$ cat src/rtl/irq_encoder_32_5_if.sv
// Request/grant bundle between event sources, the encoder and the consumer
// that services requests by index. The encoder side uses the slave modport.
interface irq_encoder_32_5_if;
    logic [31:0] req;      // one-cycle request strobes, bit i = event i
    logic        ack;      // consumer accepts the presented index
    logic [4:0]  idx;      // index of the granted request
    logic        valid;    // idx valid, held stable until acked
    logic [31:0] pending;  // pending register, for debug/status
    logic        overrun;  // one-cycle pulse: request hit an already-pending bit

    modport master (
        output req,
        output ack,
        input  idx,
        input  valid,
        input  pending,
        input  overrun
    );

    modport slave (
        input  req,
        input  ack,
        output idx,
        output valid,
        output pending,
        output overrun
    );
endinterface

$ cat src/rtl/irq_encoder_32_5.sv
// Sequential 32-to-5 request encoder. Request strobes are merged into a
// pending register; one pending request at a time is presented as a 5-bit
// index with a valid/ack handshake.
//
// Optional feature: define IRQ_ENCODER_ROUND_ROBIN_EN to replace the fixed
// lowest-index priority with a round-robin search that starts just above the
// last acked grant (pointer resets to 31, so bit 0 is favoured first).
module irq_encoder_32_5 (
    input  logic             clock,
    input  logic             reset_n,
    irq_encoder_32_5_if.slave bus
);

    typedef enum logic {
        IDLE = 1'b0,
        HOLD = 1'b1
    } state_t;

    state_t      state_q, state_d;
    logic [4:0]  idx_q, idx_d;
    logic        valid_q, valid_d;
    logic [31:0] pending_q, pending_d;
    logic        overrun_q, overrun_d;
    logic [31:0] clr;
    logic [4:0]  sel_idx;

    // Index of the lowest set bit; 0 when the vector is empty (never used then).
    function automatic logic [4:0] lowest_set(input logic [31:0] v);
        lowest_set = '0;
        for (int i = 31; i >= 0; i--) begin
            if (v[i]) lowest_set = 5'(i);
        end
    endfunction

`ifdef IRQ_ENCODER_ROUND_ROBIN_EN
    logic [4:0]  last_q, last_d;
    logic [4:0]  start;
    logic [63:0] doubled;

    // Rotate pending so bit (last+1) lands at position 0, pick the lowest
    // set bit there, then rotate the answer back; 5-bit adds wrap 31 -> 0.
    assign start   = last_q + 5'd1;
    assign doubled = {pending_q, pending_q} >> start;
    assign sel_idx = lowest_set(doubled[31:0]) + start;
`else
    assign sel_idx = lowest_set(pending_q);
`endif

    // Next-state, handshake and pending-register update logic.
    always_comb begin
        // NOTE: every signal written here gets a default first so no path can
        // leave it unassigned, which would otherwise infer a latch.
        state_d = state_q;
        idx_d   = idx_q;
        valid_d = valid_q;
`ifdef IRQ_ENCODER_ROUND_ROBIN_EN
        last_d  = last_q;
`endif
        clr     = '0;

        if (valid_q && bus.ack) clr = 32'b1 << idx_q;

        // A request on the bit being cleared this cycle wins: it stays set.
        pending_d = (pending_q & ~clr) | bus.req;
        overrun_d = |(bus.req & pending_q & ~clr);

        case (state_q)
            IDLE: begin
                if (|pending_q) begin
                    idx_d   = sel_idx;
                    valid_d = 1'b1;
                    state_d = HOLD;
                end
            end
            HOLD: begin
                // idx is frozen here; new requests never preempt it.
                if (bus.ack) begin
                    valid_d = 1'b0;
                    state_d = IDLE;
`ifdef IRQ_ENCODER_ROUND_ROBIN_EN
                    last_d  = idx_q;
`endif
                end
            end
            default: begin
                state_d = IDLE;
                valid_d = 1'b0;
            end
        endcase
    end

    // State register with synchronous active-low reset taking priority.
    always_ff @(posedge clock) begin
        // NOTE: sequential state uses non-blocking assignments so every
        // register samples pre-edge values regardless of statement order.
        if (!reset_n) begin
            state_q   <= IDLE;
            idx_q     <= '0;
            valid_q   <= 1'b0;
            pending_q <= '0;
            overrun_q <= 1'b0;
`ifdef IRQ_ENCODER_ROUND_ROBIN_EN
            last_q    <= 5'd31;
`endif
        end else begin
            state_q   <= state_d;
            idx_q     <= idx_d;
            valid_q   <= valid_d;
            pending_q <= pending_d;
            overrun_q <= overrun_d;
`ifdef IRQ_ENCODER_ROUND_ROBIN_EN
            last_q    <= last_d;
`endif
        end
    end

    assign bus.idx     = idx_q;
    assign bus.valid   = valid_q;
    assign bus.pending = pending_q;
    assign bus.overrun = overrun_q;

endmodule

$ cat src/flat_wrapper.sv
// flat-port wrapper written by rule: the top's interface ports become plain ports
module irq_encoder_32_5_flat 
  (clock, reset_n, bus_req, bus_ack, bus_idx, bus_valid, bus_pending, bus_overrun);
  irq_encoder_32_5_if bus_i ();
  input  logic clock;
  input  logic reset_n;
  input wire logic [$bits(bus_i.req)-1:0] bus_req;
  input wire logic [$bits(bus_i.ack)-1:0] bus_ack;
  output wire logic [$bits(bus_i.idx)-1:0] bus_idx;
  output wire logic [$bits(bus_i.valid)-1:0] bus_valid;
  output wire logic [$bits(bus_i.pending)-1:0] bus_pending;
  output wire logic [$bits(bus_i.overrun)-1:0] bus_overrun;
  assign bus_i.req = bus_req;
  assign bus_i.ack = bus_ack;
  assign bus_idx = bus_i.idx;
  assign bus_valid = bus_i.valid;
  assign bus_pending = bus_i.pending;
  assign bus_overrun = bus_i.overrun;
  irq_encoder_32_5 u_core (.clock(clock), .reset_n(reset_n), .bus(bus_i));
endmodule
$ cat config.mk
export PLATFORM = ihp-sg13g2
export DESIGN_NAME = irq_encoder_32_5_flat
export DESIGN_NICKNAME = d
export VERILOG_FILES = /design/src/rtl/irq_encoder_32_5_if.sv /design/src/rtl/irq_encoder_32_5.sv /design/src/flat_wrapper.sv
export SDC_FILE = /design/constraint.sdc
export NUM_CORES = 1
export LEC_CHECK = 0
export BUFFER_PORTS_ARGS = -buffer_cell sg13g2_buf_2
export CAP_MARGIN = 30
export CORE_MARGIN = 22
export CORE_UTILIZATION = 55
export DETAILED_ROUTE_END_ITERATION = 8
export PLACE_DENSITY = 0.83
export REMOVE_ABC_BUFFERS = 1
export SYNTH_ARGS = -nofsm -noshare
export SYNTH_HDL_FRONTEND = slang
export SYNTH_SLANG_ARGS = --single-unit
$ cat constraint.sdc
create_clock -name clock -period 1.55 [get_ports clock]
set_input_delay 0.0775 -clock clock [delete_from_list [all_inputs] [get_ports clock]]
set_output_delay 0.0775 -clock clock [all_outputs]
set_load 0.02 [all_outputs]
$ cat ihp-sg13g2_excerpts/config.mk
# From ihp-sg13g2/config.mk (excerpt)
# The design's config.mk overrides what is set with ?=.
export DONT_USE_CELLS += \
sg13g2_lgcp_1 \
sg13g2_sighold \
sg13g2_slgcp_1 \
sg13g2_dfrbp_2
export CORE_MARGIN ?= 17.5
export PLACE_DENSITY ?= 0.65
export MIN_ROUTING_LAYER    ?= Metal2
export MAX_ROUTING_LAYER    ?= Metal5
$ cat ihp-sg13g2_excerpts/tech.lef
# From ihp-sg13g2/lef/sg13g2_tech.lef (excerpt)
LAYER Metal2
  TYPE ROUTING ;
  DIRECTION VERTICAL ;
  PITCH 0.48 ;
  WIDTH 0.20 ;
END Metal2
LAYER Metal3
  TYPE ROUTING ;
  DIRECTION HORIZONTAL ;
  PITCH 0.42 ;
  WIDTH 0.20 ;
END Metal3
LAYER Metal4
  TYPE ROUTING ;
  DIRECTION VERTICAL ;
  PITCH 0.48 ;
  WIDTH 0.20 ;
END Metal4
LAYER Metal5
  TYPE ROUTING ;
  DIRECTION HORIZONTAL ;
  PITCH 0.42 ;
  WIDTH 0.20 ;
END Metal5
# From ihp-sg13g2/lef/sg13g2_stdcell.lef (excerpt)
SITE CoreSite
  CLASS CORE ;
  SIZE 0.48 BY 3.78 ;
END CoreSite
$ cat ihp-sg13g2_excerpts/setRC.tcl
# From ihp-sg13g2/setRC.tcl (excerpt)
# kohm/um and pF/um, for estimates until the routed wires are extracted.
set_layer_rc -layer Metal2 -resistance 2.53519E-03 -capacitance 1.69121E-04
set_layer_rc -layer Metal3 -resistance 1.54329E-03 -capacitance 1.82832E-04
set_layer_rc -layer Metal4 -resistance 6.31424E-04 -capacitance 1.66454E-04
set_layer_rc -layer Metal5 -resistance 6.84051E-04 -capacitance 8.57431E-05
set_wire_rc -signal -resistance 2.07259E-03 -capacitance 1.73072E-04
set_wire_rc -clock -resistance 2.48603E-03 -capacitance 1.44812E-04
$ cat ihp-sg13g2_excerpts/cells.lib
/* Excerpt of the cell library that the flow read, with its values unchanged. Cells: for some kinds
   of gate, the type with the most total area after synthesis of run 1. Some cells of the worst
   setup path after synthesis of run 1 are included. Some of that path's arcs have their delay
   table, with only the index points near the path's slews and loads. Everything else is left out.
   */
/* ihp-sg13g2/lib/sg13g2_stdcell_typ_1p20V_25C.lib */
library (sg13g2_stdcell_typ_1p20V_25C) {
  delay_model : table_lookup;
  capacitive_load_unit (1,pf);
  leakage_power_unit : "1pW";
  time_unit : "1ns";
  voltage_unit : "1V";
  nom_temperature : 25;
  nom_voltage : 1.2;
  operating_conditions (sg13g2_stdcell_typ_1p20V_25C) {
    process : 1;
    temperature : 25;
    voltage : 1.2;
  }
  lu_table_template (TIMING_DELAY_7x7ds1) {
    variable_1 : input_net_transition;
    variable_2 : total_output_net_capacitance;
  }
  cell (sg13g2_a21oi_1) {
    area : 9.072;
    cell_leakage_power : 114.477;
    pin (Y) {
      direction : "output";
      function : "!((A1*A2)+B1)";
    }
    pin (A1) {
      direction : "input";
      capacitance : 0.00301392;
      rise_capacitance : 0.00298592;
      fall_capacitance : 0.00304192;
    }
    pin (A2) {
      direction : "input";
      capacitance : 0.00304949;
      rise_capacitance : 0.00309582;
      fall_capacitance : 0.00300316;
    }
    pin (B1) {
      direction : "input";
      capacitance : 0.00287829;
      rise_capacitance : 0.0029488;
      fall_capacitance : 0.00280779;
    }
  }
  cell (sg13g2_a21oi_2) {
    area : 14.5152;
    pin (Y) {
      direction : "output";
      function : "!((A1*A2)+B1)";
      timing () {
        related_pin : "A2";
        timing_sense : negative_unate;
        timing_type : combinational;
        cell_fall (TIMING_DELAY_7x7ds1) {
          index_1 ("0.0186, 0.0966");
          index_2 ("0.001, 0.0468, 0.078");
          values ( \
            "0.0407251, 0.137925, 0.202065", \
            "0.0687005, 0.175312, 0.239961" \
          );
        }
      }
    }
    pin (A1) {
      direction : "input";
      capacitance : 0.00581304;
      rise_capacitance : 0.00575811;
      fall_capacitance : 0.00586796;
    }
    pin (A2) {
      direction : "input";
      capacitance : 0.00608028;
      rise_capacitance : 0.00617136;
      fall_capacitance : 0.0059892;
    }
    pin (B1) {
      direction : "input";
      capacitance : 0.00564011;
      rise_capacitance : 0.00578165;
      fall_capacitance : 0.00549856;
    }
  }
  cell (sg13g2_and4_1) {
    area : 14.5152;
    pin (X) {
      direction : "output";
      function : "(A*B*C*D)";
      timing () {
        related_pin : "C";
        timing_sense : positive_unate;
        timing_type : combinational;
        cell_rise (TIMING_DELAY_7x7ds1) {
          index_1 ("0.0186, 0.0966");
          index_2 ("0.001, 0.0234");
          values ( \
            "0.135677, 0.218892", \
            "0.163985, 0.247489" \
          );
        }
      }
    }
    pin (A) {
      direction : "input";
      capacitance : 0.00236977;
      rise_capacitance : 0.0023564;
      fall_capacitance : 0.00238314;
    }
    pin (B) {
      direction : "input";
      capacitance : 0.00249579;
      rise_capacitance : 0.00253026;
      fall_capacitance : 0.00246131;
    }
    pin (C) {
      direction : "input";
      capacitance : 0.00249119;
      rise_capacitance : 0.00253497;
      fall_capacitance : 0.00244741;
    }
    pin (D) {
      direction : "input";
      capacitance : 0.00249915;
      rise_capacitance : 0.00255237;
      fall_capacitance : 0.00244592;
    }
  }
  cell (sg13g2_buf_8) {
    area : 23.5872;
    pin (X) {
      direction : "output";
      function : "A";
      timing () {
        related_pin : "A";
        timing_sense : positive_unate;
        timing_type : combinational;
        cell_rise (TIMING_DELAY_7x7ds1) {
          index_1 ("0.0966, 0.174");
          index_2 ("0.001, 0.1872, 0.312");
          values ( \
            "0.0936785, 0.167695, 0.211413", \
            "0.118276, 0.194256, 0.23788" \
          );
        }
      }
    }
    pin (A) {
      direction : "input";
      capacitance : 0.00856578;
      rise_capacitance : 0.00870885;
      fall_capacitance : 0.00842272;
    }
  }
  cell (sg13g2_dfrbpq_1) {
    area : 48.9888;
    cell_leakage_power : 510.516;
    pin (Q) {
      direction : "output";
      function : "IQ";
      timing () {
        related_pin : "CLK";
        timing_sense : non_unate;
        timing_type : rising_edge;
        cell_rise (TIMING_DELAY_7x7ds1) {
          index_1 ("0.0186, 0.0966, 0.174");
          index_2 ("0.0234, 0.039");
          values ( \
            "0.221556, 0.264872", \
            "0.259702, 0.303134", \
            "0.28525, 0.328671" \
          );
        }
      }
    }
    pin (CLK) {
      direction : "input";
      capacitance : 0.00276968;
      rise_capacitance : 0.00296935;
      fall_capacitance : 0.00253673;
    }
    pin (D) {
      direction : "input";
      capacitance : 0.00141962;
      rise_capacitance : 0.00140953;
      fall_capacitance : 0.00142972;
    }
    pin (RESET_B) {
      direction : "input";
      capacitance : 0.00508666;
      rise_capacitance : 0.00509659;
      fall_capacitance : 0.00507838;
    }
    ff (IQ,IQN) {
      clear : "RESET_B'";
      clocked_on : "CLK";
      next_state : "D";
    }
  }
  cell (sg13g2_nand2_1) {
    area : 7.2576;
    cell_leakage_power : 81.2456;
    pin (Y) {
      direction : "output";
      function : "!(A*B)";
    }
    pin (A) {
      direction : "input";
      capacitance : 0.00288593;
      rise_capacitance : 0.00292764;
      fall_capacitance : 0.00284422;
    }
    pin (B) {
      direction : "input";
      capacitance : 0.00297812;
      rise_capacitance : 0.00309603;
      fall_capacitance : 0.0028602;
    }
  }
  cell (sg13g2_nand3b_1) {
    area : 12.7008;
    pin (Y) {
      direction : "output";
      function : "!(!A_N*B*C)";
      timing () {
        related_pin : "B";
        timing_sense : negative_unate;
        timing_type : combinational;
        cell_fall (TIMING_DELAY_7x7ds1) {
          index_1 ("0.0186, 0.0966, 0.174");
          index_2 ("0.001, 0.0234");
          values ( \
            "0.0562315, 0.19242", \
            "0.0810279, 0.225939", \
            "0.0980159, 0.25704" \
          );
        }
      }
    }
    pin (A_N) {
      direction : "input";
      capacitance : 0.00222256;
      rise_capacitance : 0.00225252;
      fall_capacitance : 0.00219259;
    }
    pin (B) {
      direction : "input";
      capacitance : 0.00297309;
      rise_capacitance : 0.00307879;
      fall_capacitance : 0.00286738;
    }
    pin (C) {
      direction : "input";
      capacitance : 0.00298984;
      rise_capacitance : 0.00311115;
      fall_capacitance : 0.00286853;
    }
  }
  cell (sg13g2_nor2_1) {
    area : 7.2576;
    cell_leakage_power : 82.9235;
    pin (Y) {
      direction : "output";
      function : "!(A+B)";
    }
    pin (A) {
      direction : "input";
      capacitance : 0.00304068;
      rise_capacitance : 0.00301218;
      fall_capacitance : 0.00306918;
    }
    pin (B) {
      direction : "input";
      capacitance : 0.00291906;
      rise_capacitance : 0.00299277;
      fall_capacitance : 0.00284534;
    }
  }
  cell (sg13g2_nor2b_2) {
    area : 12.7008;
    pin (Y) {
      direction : "output";
      function : "!(A+!B_N)";
      timing () {
        related_pin : "B_N";
        timing_sense : positive_unate;
        timing_type : combinational;
        cell_rise (TIMING_DELAY_7x7ds1) {
          index_1 ("0.0186, 0.0966");
          index_2 ("0.001, 0.0468, 0.078");
          values ( \
            "0.0785573, 0.213982, 0.30378", \
            "0.116584, 0.252127, 0.34221" \
          );
        }
      }
    }
    pin (A) {
      direction : "input";
      capacitance : 0.00567165;
      rise_capacitance : 0.00582798;
      fall_capacitance : 0.00551533;
    }
    pin (B_N) {
      direction : "input";
      capacitance : 0.00268047;
      rise_capacitance : 0.00272502;
      fall_capacitance : 0.00263592;
    }
  }
  cell (sg13g2_o21ai_1) {
    area : 9.072;
    pin (Y) {
      direction : "output";
      function : "!((A1+A2)*B1)";
      timing () {
        related_pin : "A2";
        timing_sense : negative_unate;
        timing_type : combinational;
        cell_rise (TIMING_DELAY_7x7ds1) {
          index_1 ("0.0186, 0.0966");
          index_2 ("0.001, 0.0234, 0.039");
          values ( \
            "0.0584838, 0.216364, 0.323736", \
            "0.0878974, 0.251992, 0.359716" \
          );
        }
      }
    }
    pin (A1) {
      direction : "input";
      capacitance : 0.00337155;
      rise_capacitance : 0.00346418;
      fall_capacitance : 0.00327892;
    }
    pin (A2) {
      direction : "input";
      capacitance : 0.0033406;
      rise_capacitance : 0.00352754;
      fall_capacitance : 0.00315366;
    }
    pin (B1) {
      direction : "input";
      capacitance : 0.00320963;
      rise_capacitance : 0.00329962;
      fall_capacitance : 0.00311964;
    }
  }
}
* Word level (Yosys, flattened, before mapping) *
Index checks and enable logic that the tools add are counted.
Widths: inputs -> output; s select.

storage, ports and cells
  input bits = 35
  output and inout port bits = 39
  register bits after elaboration = 40
  logic and storage cells = 58

operators by class
  reductions and logical operators = 5
  bitwise gates (word level) = 6
  muxes and demuxes = 39
  eq/ne operators = 2
  shift operators = 1

operators by type and width
  kind                  number
  $mux 5                32
  $and 32x32->32        3
  $reduce_or 32->1      2
  $mux 32               1
  $not 32->32           1
  $or 32x32->32         1
  $shl 1x5->32 const A  1
  $mux 1                4
  $pmux 1 s2            2
  $reduce_and 2->1      2
  $ne 2x1->1 const B    1
  $ne 2x2->1 const B    1
  $logic_and 1x1->1     1
  $not 1->1             1

* Longest topological paths before layout *
Gate-level depths: netlist of run 1.

  depth in word-level cells = 32
  mapped depth = 8
  mapped depth without buffers = 6

* Worst setup path after synthesis of run 1 *
No wires, ideal clock.

  path kind = register to register
  start point = reg u_core.idx_q[2] (netlist: u_core.bus.idx[2])
  end point = reg u_core.overrun_q (netlist: u_core.bus.overrun)
  path slack = 0.312 ns
  period minus slack after synthesis = 1.238 ns
  arrival = 1.111 ns
  stages on the path, launching flop included = 8
  cell sequence = dfrbpq_1 > buf_8 > nor2b_2 > nand3b_1 > o21ai_1 > and4_1 > and4_1 > a21oi_2

between the ends
  cells in the longest elaborated chain, start to end = 5

RTL lines
  what                    RTL line                 text
  from (decl)             irq_encoder_32_5.sv:20   logic [4:0] idx_q, idx_d;
  from (signal assigned)  irq_encoder_32_5.sv:107  idx_q <= idx_d;
  $shl 1x5->32            irq_encoder_32_5.sv:61   if (valid_q && bus.ack) clr = 32'b1 << idx_q;
  $mux 32                 irq_encoder_32_5.sv:61
  $not 32->32             irq_encoder_32_5.sv:65   overrun_d = |(bus.req & pending_q & ~clr);
  $and 32x32->32          irq_encoder_32_5.sv:65
  $reduce_or 32->1        irq_encoder_32_5.sv:65
  to (signal assigned)    irq_encoder_32_5.sv:110  overrun_q <= overrun_d;
  to (decl)               irq_encoder_32_5.sv:23   logic overrun_q, overrun_d;

No other way between the ends.
A chain may end at the register's enable or synchronous reset.

* Worst setup path in the final report of run 1 *
  start point = reg u_core.idx_q[4] (netlist: u_core.bus.idx[4])
  end point = reg u_core.overrun_q (netlist: u_core.bus.overrun)

Same word-level chain as after synthesis.

* Cells and area after synthesis of run 1, for the excerpt's cell types *
instances and area
  library cell                   number  total area (µm²)
  dfrbpq_1                       40      1959.6
  a21oi_1                        65      589.7
  nor2_1                         53      384.7
  nand2_1                        42      304.8
  o21ai_1                        20      181.4
  nand3b_1                       4       50.8
  and4_1                         3       43.5
  buf_8                          1       23.6
  a21oi_2                        1       14.5
  nor2b_2                        1       12.7
  types not in the excerpt (22)  122     1195.3
  total                          352     4760.6

* Cell delays on the worst setup path before layout of run 1 *
No wires, ideal clock.

launch
  path kind = register to register
  clock arrival at the launching flip-flop = 0.0000 ns

arc by arc
  library cell  pins    transitions  input slew (ns)  load (pF)  arc delay (ns)  output arrival (ns)
  dfrbpq_1      CLK->Q  rise->rise   0.0000           0.0337     0.2411          0.2411
  buf_8         A->X    rise->rise   0.1444           0.0317     0.1213          0.3624
  nor2b_2       B_N->Y  rise->rise   0.0348           0.0239     0.1541          0.5164
  nand3b_1      B->Y    rise->fall   0.1166           0.0062     0.1196          0.6360
  o21ai_1       A2->Y   fall->rise   0.0869           0.0025     0.0954          0.7315
  and4_1        C->X    rise->rise   0.0718           0.0026     0.1608          0.8923
  and4_1        D->X    rise->rise   0.0373           0.0062     0.1655          1.0578
  a21oi_2       A2->Y   rise->fall   0.0518           0.0014     0.0536          1.1114

end of the path
  arrival = 1.1114 ns
  data required time = 1.4238 ns
  path slack = 0.3124 ns

==> results of run 1 <==
[cell type report]
class	instances	area, sq um	area share
repair buffers	94	815	0.138
tie cells	40	290	0.0493
flip-flops and latches	40	1960	0.333
inverters	18	98.0	0.0166
multi-input cells	283	2590	0.441
clock buffers	9	131	0.0222
[cells in the mapped netlist (3+ instances only)]
library cell / n
nor2_1: 53
a22oi_1: 9
inv_1: 18
dfrbpq_1: 40
buf_1: 4
nand3b_1: 4
or2_1: 6
nand3_1: 9
nand2b_1: 8
nor3_1: 8
nor2_2: 5
o21ai_1: 20
nand2_1: 42
and2_1: 9
nor2b_1: 4
nor4_1: 14
a221oi_1: 11
buf_2: 4
a21oi_1: 65
and4_1: 3
[worst max-delay path by stage]
stage               cells after the start                 end  slack (ps)               from
floorplan                               6  u_core.bus.overrun         220   u_core.bus.valid
global placement                        6  u_core.bus.overrun          70  u_core.bus.idx[4]
detailed placement                      6  u_core.bus.overrun          90  u_core.bus.idx[4]
CTS                                     6  u_core.bus.overrun          80  u_core.bus.idx[4]
global route                            6  u_core.bus.overrun           6  u_core.bus.idx[4]
finish                                  6  u_core.bus.overrun          60  u_core.bus.idx[4]
[per-layer routing]
layer,up-vias,share of wire
Metal1,1502,-
Metal2,1413,0.48
Metal3,205,0.42
Metal4,4,0.088
Metal5,-,0.0039
[cells by family after synthesis]
group,synth area share
compound gates,0.224
buf+inv,0.0423
flops,0.412
mux,0.00381
other cells,0.00152
simple gates,0.316
[worst max-delay path, cell delays in order (launching register included)]
cell	delay (ps)
dfrbpq_1	230
nand3_1	260
nor2_2	290
a221oi_1	180
nor4_1	150
and4_1	210
a21oi_2	50
[power groups by stage]
| stage | logic [mW] | registers [mW] | clock network (mW) |
|---|---|---|---|
| after global placement | 0.373 | 1.54 | 0 |
| final | 0.387 | 1.53 | 0.450 |
| after CTS | 0.383 | 1.53 | 0.459 |
| after global routing | 0.422 | 1.54 | 0.493 |
| after detailed placement | 0.381 | 1.54 | 0 |
| after floorplan | 0.172 | 1.57 | 0 |
[stage by stage]
stage | utilization | hold slack, ps | cell area [sq um] | setup WS (ps)
after detailed placement | 0.685 | 248 | 5760 | 86.8
after floorplan | - | 159 | 4940 | 216
after global routing | 0.700 | 6.27 | 5890 | 5.55
after CTS | 0.700 | 7.37 | 5890 | 79.0
after global placement | 0.685 | 242 | 5760 | 72.9
final | 0.700 | 11.8 | 5890 | 63.7
[state kept, by name, indices dropped and copies added (netlist names)]
register,cells
u_core.bus.pending,32
u_core.bus.idx,5
u_core.bus.overrun,1
u_core.bus.valid,1
u_core.state_q,1
==> flow_summary.ini, run 1 <==
[die]
core_sq_mm = 0.00840
dieArea_sq_mm = 0.0188
initial_utilization = 0.566
io_pins = 74
die_w_microns = 137
num_rows = 24
die_h_microns = 137
tap_cells = 0

[timing]
tightest_slew_ps = 336
clock.fmax_ghz = 0.673
finClkSkew_ps = 7.88
fin_crit_ps = 1490
drv_fanout = 0
finalSetupTns_ps = 0
slew_headroom = 0.866
final-max-slew-violation-count = 0
hold_viol_final = 0
rsz0062_at_grt = no
timing.final.crit_share = 0.959
setup_viol = 0

[worst_setup_path]
path_max_fanout = 8
start_kind = flip-flop
r2r_setup_slack_ps = 60
reg2reg_depth = 6
worstSetupPathType = reg -> reg
cp.arrival_ps = 1600
critPathCaptureType = flip-flop
rr_startpoint = u_core.bus.idx[4]
rr_endpoint = u_core.bus.overrun
cp_data_required_time_ps = 1660

[cells_and_area]
antennaDiodeCount = 0
layout-area-overhead-vs-synth_pct = 23.6
fin_nets = 521
final_common_cell = buf_2
drive_above_1_share = 0.186
stdcell_count = 484
nFillCells = 466
most-common-layout-cells = buf_2 (73), a21oi_1 (65), nor2_1 (53), nand2_1 (42)

[job]
max_cap_viol_count = 0

[global_route]
metal2_usage = 0.258
grt_pass1_vias = 2968
busiest_layer = Metal2
metal4_usage = 0.00393
grt_util_all_layers = 0.0973
grt_overflow_total = 0
grt_max_degree = 9
grt_first_pass_wirelength_mm = 20.6
antenna_found_initial = 0
use_metal3 = 0.143

[power_and_ir_drop]
power_mw = 2.37
combinationalPowerShare = 0.163
powerDensity_mw_per_mm2 = 402
p_sw_uw = 547
swShare = 0.231
p_clk_frac = 0.190
p_leak_nw = 176
vdd_drop_max_uv = 11600
p_int_mw = 1.82
power_frac_seq = 0.646

[logic_synthesis]
yosys_register_bits = 40
yosysSeqAreaShare = 0.412
ys_types = 32
synth_flop_cell = dfrbpq_1
synth_top_area_frac = 0.412
synth_warnings = 1
avgSynthCellArea_sq_um = 13.5
synth_area_sq_mm = 0.00476
syn_inst = 352
ys_top_cells_by_area = dfrbpq_1 (41%), a21oi_1 (12%), nor2_1 (8.1%), nand2_1 (6.4%), o21ai_1 (3.8%)
synth_area_leader_cell = dfrbpq_1

[cts]
clkSlewWorstSetupHoldPaths_ps = 50
cts_sinks = 40
cts_buffer_depth = 2
htreeDepth = 3
post-cts-setup-buffer-count = 0
postCtsHoldBufs = 0
cts_buffers = 9
post_cts_resize_count = 0
tritoncts = done
root_buffer = buf_4
clock_latency_ps = 230

[placed_design]
gp_congestion = 0.541
place_hpwl_mm = 11.1
place_inst = 475
port_buffers = 73

[drt]
wl_per_cell_microns = 28.2
routed_wl_mm = 13.6
vias = 3124
metal3_length_mm = 5.79
viasPerCell = 6.45
wl_metal4_mm = 1.20
drt_iter0_drc = 295
firstDrtPassIters = 5
ant_nets = 0
route.detailed.drc = 0
wl_metal2_mm = 6.60

[run_status]
status = finished, final reports clean

[hold_path]
hold_class = in -> reg
hold_depth = 3
min_from = bus_req[6]
hold_end = u_core.bus.pending[6]
Note: power is estimated with default switching activity, not from simulation.
==> run 2, diff against run 1 <==
- RECOVER_POWER: not set -> 50
==> run 2 against run 1 <==
Net effect:
- power down 0.61%
- cell count did not move
- non-clock buffer count stayed put
- sequential share of layout area up 0.41 points
- largest power group unchanged
- highest routed layer unchanged
==> flow_summary.ini, run 2 (synthesis gave the netlist of run 1 again) <==
[timing]
final-max-slew-violation-count = 0
slew_headroom = 0.868
finalSetupTns_ps = 0
clock.fmax_ghz = 0.677
timing.final.crit_share = 0.952
hold_viol_final = 0
fin_crit_ps = 1480
drv_fanout = 0
finClkSkew_ps = 7.78
fin_ws_ps = 73.8
rsz0062_at_grt = no
tightest_slew_ps = 330
setup_viol = 0

[drt]
route.detailed.drc = 0
viasPerCell = 6.48
wl_per_cell_microns = 27.9
drt_iter0_drc = 267
firstDrtPassIters = 5
ant_nets = 0
routed_wl_mm = 13.5
vias = 3136

[placed_design]
gp_congestion = 0.541
pre_cts_ws_ps = 86.8
place_hpwl_mm = 11.1
port_buffers = 73
place_inst = 475

[cts]
cts_buffers = 9
clkSlewWorstSetupHoldPaths_ps = 50
clock_latency_ps = 230
post_cts_resize_count = 0
cts_buffer_depth = 2
cts_sinks = 40
postCtsHoldBufs = 0
root_buffer = buf_4
htreeDepth = 3
tritoncts = done
post-cts-setup-buffer-count = 0

[global_route]
grt_pass1_vias = 2968
grt_overflow_total = 0
grt_max_degree = 9
antenna_found_initial = 0
grt_first_pass_wirelength_mm = 20.6
grt_util_all_layers = 0.0973

[die]
num_rows = 24
die_w_microns = 137
core_sq_mm = 0.00840
initial_utilization = 0.566
io_pins = 74
tap_cells = 0
die_h_microns = 137
dieArea_sq_mm = 0.0188

[worst_setup_path]
start_kind = flip-flop
cp.arrival_ps = 1590
crit_chain = nand3_1 > nor2_2 > a221oi_1 > nor4_1 > and4_1 > a21oi_2
crit_buf_inv = 0
worst_path_dominant_cell_family = simple AND/OR/NAND/NOR gates
critPathCaptureType = flip-flop
worstSetupPathType = reg -> reg
cpPeakStageDelay_ps = 280
cp_data_required_time_ps = 1660
path_max_fanout = 8
crit_path_top_delay_cell = nor2_2

[cells_and_area]
multi_input_comb_area_sq_mm = 0.00259
most-common-layout-cells = a21oi_1 (65), buf_1 (60), nor2_1 (53), nand2_1 (42)
antennaDiodeCount = 0
stdcell_count = 484
layout-area-overhead-vs-synth_pct = 22.1
nFillCells = 491
fin_nets = 521
largest_reg_flops = 32
ff_latch_area_sq_mm = 0.00196
final_common_cell = a21oi_1
drive_above_1_share = 0.105

[power_and_ir_drop]
powerDensity_mw_per_mm2 = 405
vdd_drop_max_uv = 7460
p_leak_nw = 174

[job]
max_cap_viol_count = 0

[run_status]
status = finished, final reports clean

[hold_path]
hold_class = in -> reg
## run 2: worst paths after layout
path,start,end,slack (ps),depth (start not counted)
max,u_core.bus.idx[4],u_core.bus.overrun,70,6
min,bus_req[6],u_core.bus.pending[6],10,3
max reg2reg,u_core.bus.idx[4],u_core.bus.overrun,70,6
min reg2reg,u_core.bus.valid,u_core.bus.valid,350,2
## run 2: cell type report
type / instances / share of cell area
Timing Repair Buffer: 94 / 0.128
Sequential cell: 40 / 0.337
Inverter: 18 / 0.0168
Clock buffer: 9 / 0.0225
Multi-Input combinational cell: 283 / 0.446
Tie cell: 40 / 0.0499
## run 2: worst reg2reg max path, stage delays in order (launching register included)
cell      delay (ps)
dfrbpq_1         230
nand3_1          260
nor2_2           280
a221oi_1         170
nor4_1           160
and4_1           210
a21oi_2           50
## run 2: per-stage QoR
| step | area [sq um] | hold WS, ps | power, mW | util |
|---|---|---|---|---|
| 2_1_floorplan | 4940 | 159 | 1.74 | - |
| 3_3_place_gp | 5760 | 242 | 1.91 | 0.685 |
| 3_5_place_dp | 5760 | 248 | 1.92 | 0.685 |
| 4_1_cts | 5890 | 7.37 | 2.37 | 0.700 |
| 5_1_grt | 5820 | 6.27 | 2.44 | 0.692 |
| 6_report | 5820 | 14.2 | 2.35 | 0.692 |
## run 2: metal layers
layer,wire length [microns],vias up,track usage
Metal5,83,-,0
Metal4,1220,11,0.00393
Metal3,5720,222,0.143
Metal2,6500,1400,0.258
Metal1,-,1503,-
## run 2: where the power goes
| group | internal, mW | switching (mW) |
|---|---|---|
| sequential | 1.46 | 0.0701 |
| combinational | 0.135 | 0.237 |
| clock | 0.213 | 0.239 |
==> run 3, diff against run 2 <==
--- a/config.mk
+++ b/config.mk
@@ -6,10 +6,10 @@
 export NUM_CORES = 1
 export LEC_CHECK = 0
-export BUFFER_PORTS_ARGS = -buffer_cell sg13g2_buf_2
 export CAP_MARGIN = 30
 export CORE_MARGIN = 22
-export CORE_UTILIZATION = 55
+export CORE_UTILIZATION = 59
 export DETAILED_ROUTE_END_ITERATION = 8
-export PLACE_DENSITY = 0.83
+export DONT_BUFFER_PORTS = 1
+export PLACE_DENSITY = 0.77
 export RECOVER_POWER = 50
 export REMOVE_ABC_BUFFERS = 1
==> constraint.sdc (replaced) <==
create_clock -name clock -period 1.55 [get_ports clock]
set_input_delay 0.31 -clock clock [delete_from_list [all_inputs] [get_ports clock]]
set_output_delay 0.31 -clock clock [all_outputs]
set_load 0.02 [all_outputs]
==> run 3 against run 2 <==
Net effect:
- sequential share of layout area increased by 2.1 points
- global-route usage increased by 0.50 points
- worst hold slack improved by 150 ps
- sequential power about the same
- clock power decreased by 2%
==> flow_summary.ini, run 3 (synthesis gave the netlist of run 1 again) <==
[power_and_ir_drop]
swShare = 0.224
p_int_mw = 1.79
vdd_drop_max_uv = 3900
power_frac_seq = 0.650
powerDensity_mw_per_mm2 = 420
p_sw_uw = 515
p_leak_nw = 153
combinationalPowerShare = 0.158
p_clk_frac = 0.193

[cts]
post_cts_resize_count = 0
htreeDepth = 3
cts_buffers = 9
root_buffer = buf_4
clkSlewWorstSetupHoldPaths_ps = 40
clock_latency_ps = 230
tritoncts = done
cts_buffer_depth = 2
post-cts-setup-buffer-count = 0
postCtsHoldBufs = 0
cts_sinks = 40

[die]
core_sq_mm = 0.00776
initial_utilization = 0.613
tap_cells = 0
die_h_microns = 134
dieArea_sq_mm = 0.0179
num_rows = 23
die_w_microns = 134
io_pins = 74

[timing]
fin_ws_ps = 153
timing.hold.ws_ps = 164
rsz0062_at_grt = no
clock.fmax_ghz = 0.716
setup_viol = 0
finClkSkew_ps = 4.31
slew_headroom = 0.849
timing.final.crit_share = 0.901
final-max-slew-violation-count = 0
drv_fanout = 0
hold_viol_final = 0
tightest_slew_ps = 379
fin_crit_ps = 1400
finalSetupTns_ps = 0

[global_route]
grt_pass1_vias = 2737
grt_max_degree = 10
grt_overflow_total = 0
antenna_found_initial = 0
grt_first_pass_wirelength_mm = 19.5
grt_util_all_layers = 0.102

[cells_and_area]
layout-area-overhead-vs-synth_pct = 15.1
finish.utilization = 0.706
largest_reg_flops = 32
final_common_cell = a21oi_1
final_area_sq_mm = 0.00548
drive_above_1_share = 0.0381
antennaDiodeCount = 0
nFillCells = 432
fin_nets = 483
most-common-layout-cells = a21oi_1 (65), buf_1 (56), nor2_1 (53), nand2_1 (42)

[worst_setup_path]
reg2reg_depth = 6
r2r_setup_slack_ps = 150
rr_startpoint = u_core.bus.valid
worstSetupPathType = reg -> reg
crit_chain = nand3_1 > nor2_2 > a221oi_1 > nor4_1 > and4_1 > a21oi_2
cpPeakStageDelay_ps = 260
cp_data_required_time_ps = 1660
cp.arrival_ps = 1500
critPathCaptureType = flip-flop
rr_endpoint = u_core.bus.overrun
crit_path_top_delay_cell = nand3_1
path_max_fanout = 7
start_kind = flip-flop

[drt]
drt_iter0_drc = 322
vias = 2939
wl_per_cell_microns = 29.2
ant_nets = 0
routed_wl_mm = 13.0
route.detailed.drc = 0
firstDrtPassIters = 5
viasPerCell = 6.59

[placed_design]
gp_congestion = 0.581
pre_cts_ws_ps = 120
postPlaceCellArea_sq_mm = 0.00535
port_buffers = 0
place_hpwl_mm = 10.9

[hold_path]
hold_class = in -> reg
hold_end = u_core.state_q
min_from = reset_n
hold_depth = 2

[job]
max_cap_viol_count = 0

[run_status]
status = finished, final reports clean
run 3: area by class of cell:
class	count	area [sq um]	area share
Inverter	18	98.0	0.0179
Tie cell	40	290	0.0530
Multi-Input combinational cell	283	2590	0.473
Clock buffer	9	131	0.0238
Timing Repair Buffer	56	406	0.0742
Sequential cell	40	1960	0.358
run 3: metal layers:
layer	wire [microns]	up-vias	global-route usage
Metal4	958	6	0.00506
Metal2	6340	1345	0.265
Metal5	7	-	0
Metal3	5710	155	0.154
Metal1	-	1433	-
run 3: power by group through the flow:
stage / clock [mW] / sequential, mW / combinational (mW)
CTS: 0.451 / 1.50 / 0.359
floorplan: 0 / 1.57 / 0.172
detailed placement: 0 / 1.51 / 0.358
finish: 0.443 / 1.50 / 0.363
global placement: 0 / 1.51 / 0.353
global route: 0.484 / 1.50 / 0.401
run 3: metrics by stage:
stage               instances  power (mW)
finish                    446        2.30
global route              446        2.38
CTS                       446        2.30
detailed placement        437        1.87
global placement          437        1.86
floorplan                 381        1.74
run 3: critical path: cells and delay by family, from the launching register on:
family / cells / cell delay (ps)
AND/OR/NAND/NOR: 4 / 860
flip-flops: 1 / 220
AO/OA/AOI/OAI: 2 / 190
run 3: worst max path at each step:
| stage | slack [ps] | from | depth (start not counted) | to |
|---|---|---|---|---|
| CTS | 180 | u_core.bus.idx[4] | 6 | u_core.bus.overrun |
| detailed placement | 120 | bus_ack | 6 | u_core.bus.overrun |
| floorplan | 200 | bus_ack | 6 | u_core.bus.overrun |
| finish | 150 | u_core.bus.valid | 6 | u_core.bus.overrun |
| global placement | 160 | bus_ack | 6 | u_core.bus.overrun |
| global route | 30 | u_core.bus.valid | 6 | u_core.bus.overrun |
